--- src/rtl/pushbutton_conditioner.sv ---
// Synchronise, debounce and edge-detect four raw board buttons feeding the
// Nibbler `pushbuttons` input, with per-bit press pulses and sticky flags.
module pushbutton_conditioner #(
  parameter int unsigned DB_CYCLES = 4,
  parameter int unsigned CNT_W     = 3
) (
  input  logic       clock,
  input  logic       reset,
  input  logic [3:0] btn_raw,
  input  logic [3:0] clear_sticky,
  output logic [3:0] pushbuttons,
  output logic [3:0] press_pulse,
  output logic [3:0] sticky
);

  localparam int unsigned NB = 4;
  localparam logic [CNT_W-1:0] CNT_LAST = CNT_W'(DB_CYCLES - 1);

  logic [NB-1:0]    sync1;
  logic [NB-1:0]    sync2;
  logic [CNT_W-1:0] cnt_q [NB];
  logic [CNT_W-1:0] cnt_d [NB];
  logic [NB-1:0]    pb_d;
  logic [NB-1:0]    pulse_d;
  logic [NB-1:0]    sticky_d;

  // Per-bit debounce: any agreement with the stable level restarts the count.
  always_comb begin
    pb_d    = pushbuttons;
    pulse_d = '0;
    for (int i = 0; i < int'(NB); i++) begin
      cnt_d[i] = '0;
    end
    for (int i = 0; i < int'(NB); i++) begin
      if (sync2[i] != pushbuttons[i]) begin
        if (cnt_q[i] == CNT_LAST) begin
          pb_d[i]    = sync2[i];
          pulse_d[i] = sync2[i];
        end else begin
          cnt_d[i] = cnt_q[i] + CNT_W'(1);
        end
      end
    end
    // Set dominates clear so a press coinciding with a clear is not lost.
    sticky_d = (sticky & ~clear_sticky) | press_pulse;
  end

  always_ff @(posedge clock) begin
    if (!reset) begin
      sync1       <= '0;
      sync2       <= '0;
      pushbuttons <= '0;
      press_pulse <= '0;
      sticky      <= '0;
      for (int i = 0; i < int'(NB); i++) begin
        cnt_q[i] <= '0;
      end
    end else begin
      sync1       <= btn_raw;
      sync2       <= sync1;
      pushbuttons <= pb_d;
      press_pulse <= pulse_d;
      sticky      <= sticky_d;
      for (int i = 0; i < int'(NB); i++) begin
        cnt_q[i] <= cnt_d[i];
      end
    end
  end

endmodule

--- config.mk ---
export PLATFORM = ihp-sg13g2
export DESIGN_NAME = pushbutton_conditioner
export DESIGN_NICKNAME = d
export VERILOG_FILES = /design/src/rtl/pushbutton_conditioner.sv
export SDC_FILE = /design/constraint.sdc
export NUM_CORES = 1
export LEC_CHECK = 0
export BUFFER_PORTS_ARGS = -buffer_cell sg13g2_buf_4
export CAP_MARGIN = 10
export CORE_UTILIZATION = 40
export CTS_CLUSTER_DIAMETER = 60
export DETAILED_ROUTE_END_ITERATION = 10
export HOLD_SLACK_MARGIN = 0.05
export PLACE_DENSITY = 0.67
export SLEW_MARGIN = 20
export SYNTH_ARGS = -nofsm -noshare
export SYNTH_HDL_FRONTEND = slang
export SYNTH_SLANG_ARGS = --single-unit
--- constraint.sdc ---
create_clock -name clock -period 0.8 [get_ports clock]
set_clock_uncertainty 0.1 [all_clocks]
set_input_delay 0.12 -clock clock [delete_from_list [all_inputs] [get_ports clock]]
set_output_delay 0.12 -clock clock [all_outputs]
set_load 0.05 [all_outputs]
==> impl_metrics.json, run 1 <==
{
  "worst-endpoint-required_ps": 800,
  "detailedRoute.firstPassIterationCount": 4,
  "totalPowerFinal_mw": 3.20,
  "critPathKind": "reg -> reg",
  "clockBufferDepth": 2,
  "post-synth-top-count-cell": "sg13g2_dfrbpq_1",
  "cts_root_buf": "sg13g2_buf_4",
  "cts_tree": "done",
  "synthesis.instances": 109,
  "routabilityCongestion": 0.480,
  "fin_util_pct": 60.5,
  "filler_cell_count": 287,
  "worst-r2r-setup-slack_ps": 30,
  "max_fanout_violation_count": 0,
  "hold_path_class": "in -> reg",
  "antenna_found_initial": 0,
  "capture_instance_of_the_worst_register_to_register_path": "pushbuttons[1]",
  "synth_area_um2": 2350,
  "area_growth_from_synthesis_to_layout_pct": 40.9,
  "tap_cell_count": 0,
  "worstPathBufferInverterCount": 0,
  "grt_pass1_wl_mm": 5.92,
  "netlist.area_leader.share_pct": 66.6,
  "finalNetCount": 194,
  "routed_wire_length_per_instance_um": 18.4,
  "post_synth_num_cell_types": 15,
  "p_per_area_nw_per_um2": 964,
  "pin_count_of_the_biggest_net_entering_global_routing": 9,
  "hold_path_depth": 3,
  "timing.hold.ws_ps": 11.3,
  "grt-ovfl-total": 0,
  "final_hold_violations": 0,
  "synth.yosys.warnings": 1,
  "worst-path-max-fanout": 4,
  "cpMaxStageDelayCell": "sg13g2_dfrbpq_1",
  "place.detailed.hpwl_mm": 2.68,
  "synth_common_cells": "sg13g2_dfrbpq_1, sg13g2_and2_1, sg13g2_nor3_1, sg13g2_inv_1, sg13g2_xnor2_1",
  "vias_per_cell": 4.43,
  "die_y_um": 112,
  "ir_drop_mv": 7.87,
  "synth-main-ff-cell": "sg13g2_dfrbpq_1",
  "count_of_cells_along_the_worst_register_to_register_path": 2,
  "run_status": "completed",
  "drtIter0Drc": 25,
  "power_leakage_nw": 157,
  "rr_startpoint": "cnt_q[1][0]",
  "drive_gt1_share_pct": 22.2,
  "drc": 0,
  "critical_path.max_stage_delay_ps": 220,
  "drt_wl_total_mm": 3.48,
  "synthesis.area_per_instance_um2": 21.6,
  "die-width_um": 112,
  "vias": 837,
  "port_buffers": 21,
  "floorplan.rows": 19,
  "crit_path_cells": "nand3b_1 -> mux2_1",
  "worst_case_hold_path_end_point": "cnt_q[2][1]",
  "worstHoldStart": "reset",
  "drtAntennaViolNets": 0,
  "worstMarginPinSlew_ps": 167,
  "fp.dieArea_um2": 12500,
  "via_count_of_the_first_global_routing_pass": 943,
  "synth_seq_cells": 32,
  "setup_viol": 0,
  "num_antenna_cells": 0,
  "worst_skew_pair.late_latency_ps": 210,
  "worstSetupStartpointType": "flip-flop",
  "timing.final.crit_share_pct": 96.7,
  "peak_clock_frequency_supported_by_timing_ghz": 1.29,
  "tritoncts.num_buffers": 9,
  "finalCriticalPeriod_ps": 773,
  "seq_area_frac_synth_pct": 66.6,
  "data_arrival_critical_path_ps": 770,
  "worst-path-stages": 2,
  "cts.clk_slew.worst_paths_ps": 40,
  "synth.area.top_cells": "sg13g2_dfrbpq_1, sg13g2_and2_1, sg13g2_xnor2_1, sg13g2_nor3_1, sg13g2_mux2_1",
  "max_slew_headroom_at_the_worst_pin_pct": 93.3,
  "numClockSinks": 32,
  "placeableCoreArea_um2": 5480,
  "start_util_pct": 42.9,
  "critical_path.top_delay_family": "flip-flops",
  "timing.critical_path.to_type": "flip-flop",
  "yosys.area.top_type": "sg13g2_dfrbpq_1",
  "max-cap-violations": 0,
  "grt.total_usage_pct": 4.51,
  "cts_hold_buffers": 8,
  "maxSlewViolCount": 0,
  "design.portCount": 22,
  "cts_max_level": 3
}
-- what timing repair did --
action | 4_1_cts | 5_1_grt
gates resized for setup | 0 | 11
setup endpoints to repair | 0 | 11
endpoints found under the hold margin | 11 | 3
setup buffers | 0 | 1
-- cell type report --
cell class                 count  area (µm²)  area share (%)
inverter                       9        50.8            1.53
clock buffer                  16         181            5.47
multi-input combinational     64         693            20.9
tie                           32         232            7.00
sequential                    32        1580            47.5
timing repair buffer          36         582            17.6
-- cell usage in the layout, fill, tap and decap left out --
cell type,instances
sg13g2_dlygate4sd3_1,8
sg13g2_nor3_2,1
sg13g2_buf_8,8
sg13g2_tiehi,32
sg13g2_buf_4,25
sg13g2_nor4_2,1
sg13g2_buf_1,10
sg13g2_and2_1,20
sg13g2_inv_1,8
sg13g2_nand2_1,4
sg13g2_dfrbpq_1,27
sg13g2_nor4_1,3
sg13g2_mux2_1,4
sg13g2_inv_2,1
sg13g2_dfrbpq_2,5
sg13g2_nand3b_1,4
sg13g2_nor3_1,11
sg13g2_a21oi_1,4
sg13g2_buf_2,1
sg13g2_xnor2_1,8
sg13g2_nand2b_1,4
-- worst reg2reg max path, delay by kind of cell (launching register included) --
| family | cells | stage delay, ps |
|---|---|---|
| muxes | 1 | 170 |
| DFF | 1 | 220 |
| and+or+nand+nor | 1 | 170 |
-- per-layer routing --
metal / up-vias / wire length, µm / track usage [%]
Metal5: - / 0 / 0
Metal2: 332 / 2190 / 12.4
Metal4: 0 / 2 / 0
Metal3: 2 / 1290 / 6.40
Metal1: 503 / - / -
-- through the flow --
step / TNS (ps) / cell area, µm² / instances / worst slack, ps
after floorplan: 0 / 2590 / 140 / 60.3
after global placement: 0 / 2900 / 164 / 64.3
after detailed placement: 0 / 2900 / 164 / 18.4
after CTS: 0 / 3210 / 188 / 9.87
after global routing: -35.9 / 3320 / 189 / -24.4
final: 0 / 3320 / 189 / 26.6
-- registers in the layout, indices dropped and copies added (netlist names) --
signal,cells
cnt_q,12
sticky,4
pushbuttons,4
sync1,4
press_pulse,4
sync2,4
-- kinds of logic (layout without fill, tap and decap cells) --
| group | count (synthesis) | after routing | synth area share, % |
|---|---|---|---|
| xor gates and xnor gates | 8 | 8 | 4.93 |
| DFF | 32 | 32 | 66.6 |
| AOI/OAI and AO/OA | 4 | 4 | 1.54 |
| muxes | 4 | 4 | 3.08 |
| buffers and inverters | 12 | 61 | 4.39 |
| and+or+nand+nor | 48 | 48 | 19.1 |
| other | 1 | 32 | 0.308 |
-- how the worst max path moves through the flow --
stage	start	endpoint	slack (ps)
final	cnt_q[1][0]	pushbuttons[1]	30
after global routing	cnt_q[1][0]	press_pulse[1]	-20
after CTS	pushbuttons[3]	pushbuttons[3]	10
after detailed placement	reset	cnt_q[1][2]	20
after global placement	reset	pushbuttons[0]	60
after floorplan	pushbuttons[3]	cnt_q[3][2]	60
-- where the power goes --
| group | internal [mW] | switching [mW] | total [mW] |
|---|---|---|---|
| sequential | 2.19 | 0.00892 | 2.20 |
| combinational | 0.0656 | 0.0497 | 0.115 |
| clock | 0.509 | 0.376 | 0.885 |
| total | 2.76 | 0.435 | 3.20 |
(Power assumes the default switching activity.)
==> run 2, diff against run 1 <==
- PLACE_DENSITY: 0.67 -> default
==> run 2 against run 1 <==
Effect of this change: largest power group unchanged; maximum frequency grew 1.6%; via count grew 0.72%; worst hold slack lost 40 ps; sequential power is essentially flat; the flow now finishes with violations (hold timing).
==> impl_metrics.json, run 2 (same netlist as run 1, synthesis figures left out) <==
{
  "peak_clock_frequency_supported_by_timing_ghz": 1.31,
  "hold_path_class": "in -> reg",
  "routed_wire_length_per_instance_um": 17.8,
  "totalPowerFinal_mw": 3.20,
  "cpMaxStageDelayCell": "sg13g2_dfrbpq_2",
  "die_y_um": 112,
  "timing.critical_path.to_type": "output port",
  "drc": 0,
  "antenna_found_initial": 0,
  "p_per_area_nw_per_um2": 971,
  "ir_drop_mv": 7.16,
  "finalCriticalPeriod_ps": 761,
  "unrepaired_setup_endpoints_after_global_routing": "yes",
  "most_used_cells_in_the_layout_excluding_fill_and_tap_cells": "sg13g2_tiehi, sg13g2_dfrbpq_1, sg13g2_buf_4, sg13g2_and2_1, sg13g2_nor3_1",
  "fp.dieArea_um2": 12500,
  "start_util_pct": 42.9,
  "cts_max_level": 3,
  "worst-path-max-fanout": 4,
  "leading_cell_type_in_the_layout_fill_and_taps_excluded": "sg13g2_tiehi",
  "placeableCoreArea_um2": 5480,
  "pin_count_of_the_biggest_net_entering_global_routing": 9,
  "tritoncts.num_buffers": 9,
  "hold_path_depth": 2,
  "seq_power_share_pct": 68.5,
  "crit_path_cells": "buf_8",
  "tap_cell_count": 0,
  "vias_per_cell": 4.53,
  "max-cap-violations": 0,
  "filler_cell_count": 288,
  "crit_path_start": "pushbuttons[1]",
  "design.portCount": 22,
  "cts_hold_buffers": 8,
  "max_slew_headroom_at_the_worst_pin_pct": 93.7,
  "numClockSinks": 32,
  "worstHoldStart": "reset",
  "place.detailed.instances": 162,
  "drt_wl_total_mm": 3.31,
  "worst_case_hold_path_end_point": "sync1[3]",
  "p_clk_share_pct": 27.9,
  "critical_path.top_delay_family": "flip-flops",
  "setup_viol": 0,
  "p_comb_share_pct": 3.5,
  "max_fanout_violation_count": 0,
  "cts_root_buf": "sg13g2_buf_4",
  "via_count_of_the_first_global_routing_pass": 904,
  "drtIter0Drc": 61,
  "floorplan.rows": 19,
  "finalNetCount": 191,
  "worst_skew_pair.late_latency_ps": 220,
  "violations_in_the_final_reports": "hold timing",
  "cts.clk_slew.worst_paths_ps": 40,
  "worstSetupStartpointType": "flip-flop",
  "data_arrival_critical_path_ps": 540,
  "worstMarginPinSlew_ps": 157,
  "worst-r2r-setup-slack_ps": 40,
  "critical_path.max_stage_delay_ps": 220,
  "port_buffers": 21,
  "clockBufferDepth": 2,
  "dp_slack_ps": 23.0,
  "power.switching_fraction_pct": 13.8,
  "worstPathBufferInverterCount": 1,
  "place.detailed.hpwl_mm": 2.42,
  "final_hold_violations": 4,
  "drtAntennaViolNets": 0,
  "worst-endpoint-required_ps": 580,
  "internal_power_mw": 2.76,
  "grt.total_usage_pct": 4.40,
  "largest-register": "cnt_q",
  "count_of_cells_along_the_worst_register_to_register_path": 2,
  "grt_pass1_wl_mm": 5.66,
  "num_antenna_cells": 0,
  "timing.hold.ws_ps": -28.2,
  "drive_gt1_share_pct": 22.0,
  "run_status": "finished, violations left",
  "timing.final.crit_share_pct": 95.1,
  "rr_startpoint": "cnt_q[1][0]",
  "grt-ovfl-total": 0,
  "final-instance-count-excl-fill": 186,
  "switching_power_mw": 0.443,
  "die-width_um": 112,
  "vias": 843,
  "cts_tree": "done",
  "fin_ws_ps": 38.8,
  "detailedRoute.firstPassIterationCount": 2,
  "capture_instance_of_the_worst_register_to_register_path": "pushbuttons[1]",
  "critPathKind": "reg -> out",
  "maxSlewViolCount": 0,
  "flip_flop_count_of_the_largest_register_all_copies_and_words_added": 12,
  "power_leakage_nw": 159,
  "area_growth_from_synthesis_to_layout_pct": 40.2,
  "routabilityCongestion": 0.487
}
run 2: cell count changes in the layout (fill, tap and decap cells not counted):
| cell | delta |
|---|---|
| sg13g2_buf_8 | +2 |
| sg13g2_buf_2 | +1 |
| sg13g2_buf_4 | -4 |
| sg13g2_buf_1 | -2 |
run 2: final cells by class:
type | count | area [µm²] | area share, %
Timing Repair Buffer | 33 | 566 | 17.2
Tie cell | 32 | 232 | 7.04
Clock buffer | 16 | 181 | 5.50
Sequential cell | 32 | 1580 | 47.8
Inverter | 9 | 50.8 | 1.54
Multi-Input combinational cell | 64 | 693 | 21.0
run 2: worst max path at each step:
stage | cells past startpoint | end
finish | 1 | pushbuttons[1]
CTS | 1 | pushbuttons[1]
global placement | 4 | press_pulse[1]
detailed placement | 5 | sticky[1]
global route | 1 | pushbuttons[3]
floorplan | 2 | cnt_q[3][2]
run 2: through the flow:
step / util, % / instance area (µm²) / TNS (ps)
2_1_floorplan: - / 2590 / 0
3_3_place_gp: 52.7 / 2890 / 0
3_5_place_dp: 52.7 / 2890 / 0
4_1_cts: 58.5 / 3210 / 0
5_1_grt: 60.2 / 3300 / -6.46
6_report: 60.2 / 3300 / 0
run 2: power by group through the flow:
stage          combinational [mW]  clock, mW  sequential [mW]
5_1_grt                     0.127       1.01             2.19
4_1_cts                     0.111      0.935             2.19
6_report                    0.114      0.895             2.20
3_3_place_gp               0.0844          0             2.22
2_1_floorplan              0.0552          0             2.22
3_5_place_dp               0.0864          0             2.22
run 2: layer usage:
layer	wire length, µm	vias to the layer above	track usage (%)
Metal5	0	-	0
Metal4	9	0	0
Metal3	1400	3	6.61
Metal2	1900	342	11.6
Metal1	-	498	-
run 2: what timing repair did:
| action | in CTS | in global routing |
|---|---|---|
| pin swaps | 0 | 1 |
| gates resized for setup | 1 | 11 |
| setup buffers | 0 | 0 |
| hold endpoints to repair | 14 | 10 |
| endpoints found under the setup margin | 1 | 12 |
